`src/rtl/prop_flag_monitor.sv`:
```
// prop_flag_monitor: sticky latch, first-hit cycle stamp and one-at-a-time
// valid/ready reporting for the benchmark property flags (bit0=z1 .. bit3=z4).
// Optional per-flag saturating hit counters are built when PFM_HIT_COUNT_EN
// is defined; the default build has no hit_cnt port.
module prop_flag_monitor #(
  parameter int unsigned NFLAG     = 4,
  parameter int unsigned IW        = 2,
  parameter int unsigned CW        = 16,
  parameter int unsigned ARM_DELAY = 2
) (
  input  logic             clk,
  input  logic             reset,
  input  logic             en,
  input  logic [NFLAG-1:0] flag_in,
  input  logic             clr,
  input  logic             rpt_ready,
  output logic             rpt_valid,
  output logic [IW-1:0]    rpt_id,
  output logic [CW-1:0]    rpt_cycle,
  output logic [NFLAG-1:0] sticky,
  output logic             busy
`ifdef PFM_HIT_COUNT_EN
  ,
  output logic [NFLAG*8-1:0] hit_cnt
`endif
);

  localparam int unsigned   AW       = $clog2(ARM_DELAY + 1) + 1;
  localparam logic [AW-1:0] ARM_LAST = AW'(ARM_DELAY);

  typedef enum logic [1:0] {
    IDLE,
    ARMED,
    REPORT
  } state_e;

  state_e           state_q, state_d;
  logic [AW-1:0]    arm_q, arm_d;
  logic [CW-1:0]    cyc_q, cyc_d;
  logic [NFLAG-1:0] sticky_q, sticky_d;
  logic [NFLAG-1:0] pending_q, pending_d;
  logic [CW-1:0]    stamp_q [NFLAG];
  logic [CW-1:0]    stamp_d [NFLAG];
  logic             rpt_valid_q, rpt_valid_d;
  logic [IW-1:0]    rpt_id_q, rpt_id_d;
  logic [CW-1:0]    rpt_cycle_q, rpt_cycle_d;

  logic             armed;
  logic [NFLAG-1:0] new_hits;
  logic [NFLAG-1:0] pend_all;
  logic             sel_found;
  logic [IW-1:0]    sel_idx;
  logic             can_load;

  // With ARM_DELAY=0 the IDLE state already observes flags.
  assign armed = (state_q != IDLE) || (ARM_DELAY == 0);

  // Next-state: arming, sampling, stamping, report selection and clear
  always_comb begin
    state_d     = state_q;
    arm_d       = arm_q;
    cyc_d       = cyc_q;
    sticky_d    = sticky_q;
    pending_d   = pending_q;
    stamp_d     = stamp_q;
    rpt_valid_d = rpt_valid_q;
    rpt_id_d    = rpt_id_q;
    rpt_cycle_d = rpt_cycle_q;
    new_hits    = '0;
    sel_found   = 1'b0;
    sel_idx     = '0;
    can_load    = 1'b0;

    if (armed && en) begin
      new_hits = flag_in & ~sticky_q;
      if (cyc_q != '1) cyc_d = cyc_q + 1'b1;
    end
    for (int unsigned i = 0; i < NFLAG; i++) begin
      if (new_hits[i]) stamp_d[i] = cyc_q;
    end
    sticky_d = sticky_q | new_hits;
    pend_all = pending_q | new_hits;
    pending_d = pend_all;

    // Descending scan so the lowest set index wins.
    for (int unsigned i = NFLAG; i > 0; i--) begin
      if (pend_all[i-1]) begin
        sel_found = 1'b1;
        sel_idx   = IW'(i - 1);
      end
    end

    case (state_q)
      IDLE: begin
        if (ARM_DELAY == 0) begin
          can_load = 1'b1;
          state_d  = ARMED;
        end else if (en) begin
          arm_d = arm_q + 1'b1;
          if (arm_d == ARM_LAST) state_d = ARMED;
        end
      end
      ARMED: can_load = 1'b1;
      REPORT: begin
        if (rpt_ready) begin
          can_load = 1'b1;
          if (!sel_found) begin
            rpt_valid_d = 1'b0;
            state_d     = ARMED;
          end
        end
      end
      default: state_d = IDLE;
    endcase

    if (can_load && sel_found) begin
      rpt_valid_d        = 1'b1;
      rpt_id_d           = sel_idx;
      rpt_cycle_d        = stamp_d[sel_idx];
      pending_d[sel_idx] = 1'b0;
      state_d            = REPORT;
    end

    // Clear overrides sampling and handshake; arming progress is kept.
    if (clr) begin
      sticky_d    = '0;
      pending_d   = '0;
      cyc_d       = '0;
      rpt_valid_d = 1'b0;
      rpt_id_d    = '0;
      rpt_cycle_d = '0;
      for (int unsigned i = 0; i < NFLAG; i++) stamp_d[i] = '0;
      if (state_d == REPORT) state_d = ARMED;
    end
  end

  // State registers with asynchronous active-low reset
  always_ff @(posedge clk or negedge reset) begin
    if (!reset) begin
      state_q     <= IDLE;
      arm_q       <= '0;
      cyc_q       <= '0;
      sticky_q    <= '0;
      pending_q   <= '0;
      rpt_valid_q <= 1'b0;
      rpt_id_q    <= '0;
      rpt_cycle_q <= '0;
      for (int unsigned i = 0; i < NFLAG; i++) stamp_q[i] <= '0;
    end else begin
      state_q     <= state_d;
      arm_q       <= arm_d;
      cyc_q       <= cyc_d;
      sticky_q    <= sticky_d;
      pending_q   <= pending_d;
      rpt_valid_q <= rpt_valid_d;
      rpt_id_q    <= rpt_id_d;
      rpt_cycle_q <= rpt_cycle_d;
      for (int unsigned i = 0; i < NFLAG; i++) stamp_q[i] <= stamp_d[i];
    end
  end

  assign rpt_valid = rpt_valid_q;
  assign rpt_id    = rpt_id_q;
  assign rpt_cycle = rpt_cycle_q;
  assign sticky    = sticky_q;
  assign busy      = (|pending_q) | rpt_valid_q;

`ifdef PFM_HIT_COUNT_EN
  logic [7:0] hit_q [NFLAG];
  logic [7:0] hit_d [NFLAG];

  // Count every armed, enabled cycle a flag is high, saturating at 255
  always_comb begin
    for (int unsigned i = 0; i < NFLAG; i++) begin
      hit_d[i] = hit_q[i];
      if (armed && en && flag_in[i] && (hit_q[i] != 8'hFF)) hit_d[i] = hit_q[i] + 8'd1;
      if (clr) hit_d[i] = '0;
    end
  end

  // Hit counter registers
  always_ff @(posedge clk or negedge reset) begin
    if (!reset) begin
      for (int unsigned i = 0; i < NFLAG; i++) hit_q[i] <= '0;
    end else begin
      for (int unsigned i = 0; i < NFLAG; i++) hit_q[i] <= hit_d[i];
    end
  end

  // Pack counters onto the flat output
  always_comb begin
    hit_cnt = '0;
    for (int unsigned i = 0; i < NFLAG; i++) hit_cnt[i*8 +: 8] = hit_q[i];
  end
`endif

endmodule

```
`config.mk`:
```
export PLATFORM = asap7
export DESIGN_NAME = prop_flag_monitor
export DESIGN_NICKNAME = d
export VERILOG_FILES = /design/src/rtl/prop_flag_monitor.sv
export SDC_FILE = /design/constraint.sdc
export NUM_CORES = 1
export LEC_CHECK = 0
export ABC_AREA = 1
export BUFFER_PORTS_ARGS = -buffer_cell BUFx2_ASAP7_75t_R
export CAP_MARGIN = 15
export CORE_ASPECT_RATIO = 0.75
export CORE_MARGIN = 1
export CORE_UTILIZATION = 37
export CORNER = WC
export CTS_BUF_LIST = BUFx16f_ASAP7_75t_R
export DETAILED_ROUTE_END_ITERATION = 10
export SYNTH_ARGS = -nofsm -noshare
export SYNTH_HDL_FRONTEND = slang
export SYNTH_SLANG_ARGS = --single-unit
```
`constraint.sdc`:
```
# times in ps, capacitances in fF
create_clock -name clk -period 600 [get_ports clk]
set_clock_uncertainty 15 [all_clocks]
set_input_delay 60 -clock clk [delete_from_list [all_inputs] [get_ports clk]]
set_output_delay 60 -clock clk [all_outputs]
set_load 10 [all_outputs]
```
After elaboration in Yosys (flattened, before gate mapping)
Index checks and enable logic that the tools add are counted.

storage, ports and cells
  flip-flop bits (word level) = 112
  input port bits = 9
  output and inout bits = 24
  logic and storage cells = 89

cells by class
  $add $sub $neg = 2
  order comparisons = 3
  equal/unequal tests = 6
  mux-type cells = 44
  bitwise logic cells = 8
  reductions and logical operators = 14

operators by type and width
  operator                 number
  $mux W16                 11
  $mux W64                 1
  $bmux W16 S2             1
  $mux W2                  13
  $add A16 B1 Y16 const B  1
  $mux W4                  4
  $ne A16 B16 Y1 const B   1
  $mux W1                  11
  $and A4 B4 Y4            2
  $not A4 Y4               2
  $or A4 B4 Y4             2
  $reduce_bool A2 Y1       4
  $pmux W2 S3              1
  $reduce_bool A3 Y1       2
  $eq A2 B2 Y1 const B     2
  $reduce_and A2 Y1        2
  $reduce_or A4 Y1         1
  $add A3 B1 Y3 const B    1
  $eq A3 B2 Y1 const B     1
  $ge A3 B3 Y1 const B     1
  $logic_and A1 B1 Y1      3
  $lt A2 B3 Y1 const B     1
  $ne A3 B2 Y1 const B     1
  $not A2 Y3               1
  7 further kinds          7

Depth between registers and ports, before layout
Gate-level depths: netlist of the first run.

  depth after elaboration = 16
  depth in mapped cells = 11

Worst setup path before layout of the first run
Ideal clock, no wire load.

  kind = reg2reg
  start = register state_q[1]
  end = register rpt_cycle_q[10] (netlist: rpt_cycle[10])
  arrival time = 514.0 ps
  data required time = 547.3 ps
  setup slack = 33.3 ps
  cell stages (with the launch flop) = 11
  path buffers = 1
  cell sequence = DFFASRHQNx1 INVx2 OAI21x1 NOR2x2 NOR2x2 NAND2x2 OAI21x1 AND2x4 BUFx3 NAND2x1 OAI21x1

between the ends
  longest elaborated chain between the ends = 14

ends and longest elaborated chain
  item                                         RTL line  source
  start, declared                              37        state_e state_q, state_d;
  start signal, assigned                       150       state_q <= state_d;
  $reduce_bool A2 Y1                           56        assign armed = (state_q != IDLE) || (ARM_DELAY == 0);
  $logic_and A1 B1 Y1                          74        if (armed && en) begin
  $mux W4                                      74
  $or A4 B4 Y4                                 82        pend_all = pending_q | new_hits;
  $mux W2 (4 in a row)                         87        if (pend_all[i-1]) begin
  $not A2 Y3 (implied by the code)             119       rpt_cycle_d = stamp_d[sel_idx];
  $bmux W16 S2                                 119
  $mux W16 (implied by the code) (2 in a row)  119
  $mux W16                                     116       if (can_load && sel_found) begin
  $mux W16                                     125       if (clr) begin
  end signal, assigned                         157       rpt_cycle_q <= rpt_cycle_d;
  end, declared                                46        logic [CW-1:0] rpt_cycle_q, rpt_cycle_d;

Several ways; a longest one is shown, not always the timed one. The select of a mux whose other input is x is not followed.
A chain may end at the register's enable or synchronous reset.

Final worst setup path of the first run
  start = register state_q[0]
  end = register rpt_cycle_q[4] (netlist: rpt_cycle[4])

The elaborated chain is that of the path after synthesis.

==> impl_metrics.toml, run 1 <==
[final_layout]
multi_input_area_um2 = 45.9
syn2layout_area_growth_pct = 14.2
num_antenna_cells = 0
fin_nets = 830
stdcell_count = 926
final_area_um2 = 108
nFillCells = 1285
layout-drive-gt1-share_pct = 21.4
seq_area_um2 = 42.5

[yosys]
ys_warn_count = 1
async_reset_ff_share_pct = 100
synth_ff_type = "DFFASRHQNx1"
synth_cell_type_count = 29
ys_seq_elements = 112
netlist_area_um2 = 94.4
seq_area_frac_synth_pct = 45.0
syn-instance-count = 677
syn_avg_cell_area_um2 = 0.139

[global_routing]
grt_pass1_vias = 5472
grt_max_degree = 71
grt_usage_pct = 7.64
grt_remaining_overflow = 0
grt_pass1_wl_um = 3030

[sta]
finalSetupViolations = 0
fmax_ghz = 1.78
period_minus_slack_ps = 561
slew_viol_final = 0
min_period_over_period_pct = 93.5
tns_ps = 0
hold_viol = 0
relSlewSlack_pct = 19.0
worst_pin_slew_ps = 259
rsz0062_at_grt = "false"

[critical_path]
r2r_start = "state_q[0]"
start_kind = "flop"
crit_path_end_kind = "flop"
worstPathArrival_ps = 579
worst-path-max-fanout = 12
critPathLaunch = "state_q[0]"
path_class = "reg2reg"
cp.required_ps = 619

[place]
post-place-cells = 910
gp_congestion = 0.551
portBuffers = 32
placedInstanceArea_um2 = 104
dp_hpwl_um = 1340

[drt]
vias_per_cell = 6.64
wl_per_cell_um = 2.07
drt_iter0_drc = 143
antenna_left = 0
dr.pass1.iters = 3
routed_wl_um = 1920
vias = 6147
drc = 0

[clocking]
cts_hold_buf = 0
cts_tree = "built"
path_clk_slew_ps = 20
cts_buffers = 9
root_buffer = "BUFx16f"
cts_resized = 0
cts_max_level = 3
postCtsSetupBuffers = 0
cts_sinks = 112
clock_latency_ps = 70
cts.path.max_buffers = 2

[flow_run]
drv_cap = 0

[pwr]
power.leakage_nw = 1080
max-vdd-ir-drop_v = 0.00218
powerDensity_nw_per_um2 = 6400

[die]
die_h_um = 15.8
ios = 33
initial_utilization_pct = 38.0
fp.coreArea_um2 = 249
die_w_um = 20.4
die-area_um2 = 324
rows = 50

[worst_hold_path]
hold_class = "in2async"

[status]
outcome = "completed"
-- path summary, 6_finish.rpt --
path | cells after the start | slack (ps) | to
worst max-delay path | 10 | 39 | rpt_cycle[4]
worst min-delay path | 1 | 7 | stamp_q[27]
worst max register to register | 10 | 39 | rpt_cycle[4]
worst min register to register | 1 | 79 | cyc_q[14]
max in group asynchronous | 2 | 391 | cyc_q[14]
min in group clk | 2 | 21 | cyc_q[7]
-- routing by layer --
layer / track usage, % / vias to the layer above / part of all wire (%) / routed length (um)
M1: - / 2313 / - / -
M2: 19.8 / 3503 / 45 / 869
M3: 13.9 / 286 / 45 / 867
M4: 2.13 / 45 / 7.7 / 148
M5: 1.65 / 0 / 1.8 / 35
M6: 0 / 0 / 0 / 0
M7: 0 / - / 0 / 0
-- where the power goes --
part | internal [W] | switching (W)
Combinational | 0.000112 | 0.000253
Clock | 0.0000860 | 0.0000709
Sequential | 0.000155 | 0.0000117
Total | 0.000353 | 0.000336
-- final cells by class --
class	count	share of cell area [%]
clock inverter	7	1.00
tie	112	4.54
inverter	68	2.80
timing repair buffer	59	4.35
sequential	112	39.4
multi-input combinational	459	42.6
tap	100	2.70
clock buffer	9	2.68
-- worst max-delay path, stage by stage (launching register included) --
cell,delay (ps)
DFFASRHQNx1,108
INVx1,32
OAI21x1,46
OAI21x1,49
NOR2x1,43
INVx1,32
OAI21x1,45
NOR2x2,24
BUFx3,61
OAI21x1,34
OAI21x1,23
-- cells in the final DEF, fill, tap and decap left out, drive strengths merged --
master     count
AND2          40
AND3           9
AND4           1
AO21          38
AO22           1
AOI21         25
BUF           68
CKINVDC        2
DFFASRHQN    112
INV           73
NAND2         78
NAND3          4
NOR2         124
NOR3           5
OA21          37
OA211          2
OAI21         83
OR2            1
TIEHI        112
XNOR2          3
XOR2           8
-- cell families after synthesis --
group / Yosys count / share of synthesized area (%)
buffers and inverters: 105 / 6.38
AOI/OAI and AO/OA: 186 / 21.3
and+or+nand+nor: 262 / 25.5
xor gates and xnor gates: 11 / 1.87
other: 1 / 0.0463
DFF: 112 / 45.0
-- through the flow --
stage                     hold WS [ps]  worst slack [ps]  util (%)  total power [W]
after CTS                         13.1              43.3      43.4         0.000696
after detailed placement          78.2              48.2      41.8         0.000538
after floorplan                   16.8              33.3         -         0.000482
after global routing              11.2              20.1      43.4         0.000718
final                             6.67              39.3      43.4         0.000691
after global placement            77.1              56.8      41.8         0.000537
-- synth_stat cells (all sizes together), types with 3 or more instances --
library cell / number / area share [%]
OA21: 37 / 4.0
AO21: 38 / 3.5
AND3: 9 / 0.83
DFFASRHQN: 112 / 45
AOI21: 25 / 3.1
XOR2: 8 / 1.4
NOR2: 124 / 12
NOR3: 5 / 0.85
INV: 68 / 3.2
AND2: 40 / 3.8
NAND2: 78 / 7.3
OAI21: 83 / 10
XNOR2: 3 / 0.51
NAND3: 4 / 0.68
BUF: 37 / 3.2
-- registers in the layout, indices dropped and copies added, names as in the netlist --
name	cells
arm_q	3
cyc_q	16
pending_q	4
rpt_cycle	16
rpt_id	2
rpt_valid	1
stamp_q	64
state_q	2
sticky	4
Note: power is estimated with default switching activity, not from simulation.
==> inputs of run 2 (changes only) <==
--- a/config.mk
+++ b/config.mk
@@ -6,7 +6,7 @@
 export NUM_CORES = 1
 export LEC_CHECK = 0
 export ABC_AREA = 1
-export BUFFER_PORTS_ARGS = -buffer_cell BUFx2_ASAP7_75t_R
+export BUFFER_PORTS_ARGS = -buffer_cell BUFx4_ASAP7_75t_R
 export CAP_MARGIN = 15
 export CORE_ASPECT_RATIO = 0.75
 export CORE_MARGIN = 1
==> run 2 against run 1 <==
Net effect: clock power shrank 4%; non-clock buffer count grew 6; die area is the same; setup slack lost 14 ps; critical path type unchanged; largest cell class unchanged.
==> impl_metrics.toml, run 2 (synthesis results as in run 1) <==
[critical_path]
r2r_start = "state_q[1]"
worst-path-max-fanout = 10
cp_cell_sequence = "INVx2 -> OAI21x1 -> NOR2x2 -> NOR2x2 -> NAND2x2 -> OAI21x1 -> NOR2x2 -> BUFx2 -> OAI21x1 -> OAI21x1"
cp.required_ps = 618
critPathLaunch = "state_q[1]"
cp_slowest_cell = "DFFASRHQNx1"
crit_path_end_kind = "flop"
cpPeakStageDelay_ps = 117
worstPathArrival_ps = 593
crit_top_cell = "OAI21x1"
start_kind = "flop"
path_class = "reg2reg"
cp_top_family = "compound AO/OA/AOI/OAI gates"
crit_buf_inv = 2

[clocking]
cts_sinks = 112
path_clk_slew_ps = 22
root_buffer = "BUFx16f"
clock_latency_ps = 71
cts_max_level = 3
cts_tree = "built"
cts.path.max_buffers = 2
cts_buffers = 9

[final_layout]
stdcell_count = 932
num_antenna_cells = 0
largest_register_ffs = 64
layout-drive-gt1-share_pct = 21.9
final_cell_mix = "118 x NOR2x1, 112 x DFFASRHQNx1, 112 x TIEHIx1"
final_common_cell = "NOR2x1"
nFillCells = 1277
syn2layout_area_growth_pct = 15.3
fin_nets = 836
top_register = "stamp_q"

[drt]
drc = 0
vias = 6245
antenna_left = 0
vias_per_cell = 6.70
drt_iter0_drc = 98
wl_per_cell_um = 2.10
routed_wl_um = 1950
dr.pass1.iters = 3

[global_routing]
grt_remaining_overflow = 0
grt_pass1_wl_um = 3080
grt_pass1_vias = 5588
grt_max_degree = 76
grt_usage_pct = 7.74

[die]
fp.coreArea_um2 = 249
ios = 33
rows = 50
die-area_um2 = 324
die_h_um = 15.8
die_w_um = 20.4
initial_utilization_pct = 38.0

[place]
gp_congestion = 0.552
post-place-cells = 910
portBuffers = 32
dp_hpwl_um = 1360

[pwr]
power.leakage_nw = 1140
powerDensity_nw_per_um2 = 6410
max-vdd-ir-drop_v = 0.00239
total_power_w = 0.000698

[sta]
slew_viol_final = 0
hold_viol = 0
finalSetupViolations = 0
period_minus_slack_ps = 574
relSlewSlack_pct = 10.2
tns_ps = 0
rsz0062_at_grt = "false"
worst_pin_slew_ps = 287
min_period_over_period_pct = 95.7
fmax_ghz = 1.74

[flow_run]
drv_cap = 0

[status]
outcome = "completed"

[worst_hold_path]
hold_class = "in2async"
==> run 2: cell types whose count changed in the layout (fill, tap and decap cells not counted), moves of 2 or more <==
cell,before,now
BUFx2,44,22
CKINVDCx5p33,2,0
BUFx4,0,30
BUFx3,10,3
INVx4,1,3
BUFx6f,1,5
==> run 2: final timing paths <==
path                       cells past startpoint            to  slack (ps)
max                                           10  rpt_cycle[9]          26
min                                            1   stamp_q[12]           8
max reg2reg                                   10  rpt_cycle[9]          26
min reg2reg                                    2     rpt_id[0]          86
max in group asynchronous                      2   stamp_q[37]         371
min in group clk                               3     rpt_id[1]          27
==> run 2: report_power, final <==
part / internal (W) / switching, W
Clock: 0.0000840 / 0.0000667
Sequential: 0.000155 / 0.0000118
Combinational: 0.000125 / 0.000254
Total: 0.000364 / 0.000332
==> run 2: final cells by class <==
cell class | count | area [um^2] | area share [%]
Tie cell | 112 | 4.90 | 4.50
Timing Repair Buffer | 65 | 6.24 | 5.73
Inverter | 68 | 3.06 | 2.81
Clock inverter | 7 | 0.496 | 0.455
Tap cell | 100 | 2.92 | 2.68
Sequential cell | 112 | 42.5 | 39.0
Clock buffer | 9 | 2.89 | 2.65
Multi-Input combinational cell | 459 | 45.9 | 42.2
==> run 2: worst register-to-register path, stage by stage, from the launching register on <==
cell and delay, ps:
DFFASRHQNx1 117, INVx2 26, OAI21x1 45, NOR2x2 54, NOR2x2 37, NAND2x2 35, OAI21x1 45, NOR2x2 24
BUFx2 74, OAI21x1 41, OAI21x1 24
==> run 2: repair_timing <==
item                       CTS  global route
hold endpoints to repair     1             0
gates resized for setup      0             3
setup buffers                0             5
hold buffers                 1             0
setup endpoints to repair    0            16
==> run 2: routing by layer <==
metal  wire length, um  part of all wire [%]  vias to the layer above  track usage (%)
M1                   -                     -                     2325                -
M2                 929                    48                     3619             21.2
M3                 844                    43                      261             13.4
M4                 147                   7.5                       40             2.27
M5                  31                   1.6                        0             1.30
M6                   0                     0                        0                0
M7                   0                     0                        -                0
==> run 2: stage by stage <==
step           util, %  hold slack, ps  worst slack [ps]  instance area [um^2]
6_report          43.8            7.77              25.5                   109
5_1_grt           43.8            21.4             0.682                   109
4_1_cts           43.6            20.8              4.20                   108
3_5_place_dp      42.2            77.9              8.11                   105
3_3_place_gp      42.2            77.2              16.1                   105
2_1_floorplan        -            16.8              33.3                  99.3
==> inputs of run 3 (changes only) <==
--- a/config.mk
+++ b/config.mk
@@ -5,7 +5,6 @@
 export SDC_FILE = /design/constraint.sdc
 export NUM_CORES = 1
 export LEC_CHECK = 0
-export ABC_AREA = 1
 export BUFFER_PORTS_ARGS = -buffer_cell BUFx4_ASAP7_75t_R
 export CAP_MARGIN = 15
 export CORE_ASPECT_RATIO = 0.75
==> run 3 against run 2 <==
Net effect: synthesized area shrank 1.1%; cell count down 13%; largest cell class unchanged; global-route usage increased by 0.60 points; non-clock buffer count is 3 lower; sequential share of layout area is 0.94 points higher; largest power group unchanged; utilization shrank 0.78 points.
==> impl_metrics.toml, run 3 <==
[drt]
dr.pass1.iters = 5
vias = 6717
wl_m2_um = 920
vias_per_cell = 8.24
m3WireLength_um = 979
top_layer_used = "M5"
drc = 0
drt_iter0_drc = 263
routed_wl_um = 2170
wl_per_cell_um = 2.66
antenna_left = 0
wl_m4_um = 223

[yosys]
ys_warn_count = 1
synth_top_area_share_pct = 45.5
async_reset_ff_share_pct = 100
ys_seq_elements = 112
seq_area_frac_synth_pct = 45.5
netlist_area_um2 = 93.4
syn-instance-count = 583
syn_avg_cell_area_um2 = 0.160
yosysMostFrequentCell = "DFFASRHQNx1"
synth_ff_type = "DFFASRHQNx1"
synthTopCellsByCount = "112 x DFFASRHQNx1, 49 x AOI211x1, 49 x BUFx2, 38 x INVx1, 37 x AND3x1"
synthTopCellsByArea = "DFFASRHQNx1 45%, AOI211x1 9.2%, BUFx2 3.8%, AND4x1 3.6%, AND3x1 3.5%"
synth.largest_area_cell = "DFFASRHQNx1"
synth_cell_type_count = 40

[place]
dp_hpwl_um = 1450
gp_congestion = 0.573
post-place-cells = 799
portBuffers = 32

[sta]
slew_viol_final = 0
period_minus_slack_ps = 556
min_period_over_period_pct = 92.6
worst_pin_slew_ps = 280
tns_ps = 0
finalSetupViolations = 0
rsz0062_at_grt = "false"
fmax_ghz = 1.80
hold_viol = 0
relSlewSlack_pct = 12.4

[clocking]
postCtsSetupBuffers = 0
cts_buffers = 9
cts.path.max_buffers = 2
cts_tree = "built"
cts_max_level = 3
root_buffer = "BUFx16f"
cts_resized = 0
clock_latency_ps = 70
cts_sinks = 112
path_clk_slew_ps = 20
cts_hold_buf = 0

[global_routing]
grt_pass1_vias = 5832
grt_pass1_wl_um = 3360
grt_usage_pct = 8.34
grt_remaining_overflow = 0
grt_max_degree = 61

[worst_hold_path]
hold_class = "in2async"

[critical_path]
worst-path-max-fanout = 30
regToRegEndpoint = "cyc_q[14]"
reg2reg_depth = 6
r2r_start = "state_q[1]"
cp.required_ps = 621
critPathLaunch = "state_q[1]"
path_class = "reg2reg"
start_kind = "flop"
cp-endpoint = "cyc_q[14]"
rrSetupSlack_ps = 44
worstPathArrival_ps = 577
crit_path_end_kind = "flop"

[final_layout]
largest_register_ffs = 64
syn2layout_area_growth_pct = 13.9
top_register = "stamp_q"
final_cell_mix = "112 x DFFASRHQNx1, 112 x TIEHIx1, 49 x AOI211x1"
num_antenna_cells = 0
fin_nets = 719
stdcell_count = 815
layout-drive-gt1-share_pct = 22.4

[flow_run]
drv_cap = 0

[pwr]
total_power_w = 0.000564
power.leakage_nw = 1110
max-vdd-ir-drop_v = 0.00174
pwr-share-seq_pct = 28.3
internal_power_w = 0.000324
netSwitchingFraction_pct = 42.4
power_frac_comb_pct = 43.2
power_frac_clock_pct = 28.5
powerDensity_nw_per_um2 = 5310
power.switching_w = 0.000239

[status]
outcome = "completed"

[die]
rows = 50
fp.coreArea_um2 = 247
die-area_um2 = 321
die_w_um = 20.3
die_h_um = 15.8
ios = 33
initial_utilization_pct = 37.8
run 3: cell types whose count changed after synthesis, moves of 18 or more:
cell	before	now
OA21x2	37	1
NAND2x1	77	10
AO221x1	0	18
INVx1	66	38
OAI21x1	83	21
AOI211x1	0	49
AND4x1	1	33
NOR2x1	118	22
AND3x1	9	37
run 3: critical path, cell delays in order (launching register included):
cell and delay, ps:
DFFASRHQNx1 130, NAND2x2 55, AND2x2 55, BUFx2 92
AND5x1 92, XNOR2x2 41, AND2x2 29
run 3: layer usage:
| metal | vias to the layer above | global-route usage (%) |
|---|---|---|
| M1 | 2288 | - |
| M2 | 3889 | 22.4 |
| M3 | 475 | 15.0 |
| M4 | 65 | 2.02 |
| M5 | 0 | 1.56 |
| M6 | 0 | 0 |
| M7 | - | 0 |
run 3: how the worst min path moves through the flow:
| stage | cells past startpoint | slack (ps) | endpoint | start |
|---|---|---|---|---|
| detailed placement | 1 | 69 | rpt_cycle[4] | rpt_cycle[4] |
| floorplan | 0 | 17 | arm_q[0] | reset |
| global route | 1 | 7 | stamp_q[49] | reset |
| global placement | 1 | 70 | rpt_cycle[9] | rpt_cycle[9] |
| finish | 1 | 5 | stamp_q[49] | reset |
| CTS | 1 | 8 | stamp_q[49] | reset |
run 3: stage by stage:
| stage | setup WS (ps) | hold WS, ps | instance area [um^2] | utilization, % |
|---|---|---|---|---|
| after CTS | 56.8 | 8.33 | 106 | 43.0 |
| after detailed placement | 59.7 | 69.0 | 102 | 41.4 |
| after global placement | 64.2 | 70.1 | 102 | 41.4 |
| after global routing | 34.5 | 6.77 | 106 | 43.0 |
| final | 44.2 | 4.67 | 106 | 43.0 |
| after floorplan | 87.6 | 16.8 | 98.2 | - |
run 3: cell families (layout without fill, tap and decap cells):
family / after synthesis / count (layout) / synth area share [%]
compound gates: 191 / 191 / 28.2
simple gates: 171 / 171 / 17.4
flops: 112 / 112 / 45.5
buf+inv: 97 / 118 / 6.89
xor+xnor: 11 / 11 / 1.92
other cells: 1 / 112 / 0.0468
run 3: power by group through the flow:
stage	logic (W)	clock network, W	registers (W)
after global routing	0.000254	0.000167	0.000161
after CTS	0.000242	0.000161	0.000160
final	0.000244	0.000160	0.000160
after detailed placement	0.000242	0	0.000162
after global placement	0.000241	0	0.000162
after floorplan	0.000208	0	0.000159
run 3: layout make-up:
class	count	area (um^2)
Inverter	40	1.79
Tie cell	112	4.90
Sequential cell	112	42.5
Clock buffer	9	2.89
Tap cell	100	2.92
Timing Repair Buffer	62	5.74
Multi-Input combinational cell	373	44.4
Fill cell	1182	141
Clock inverter	7	1.17
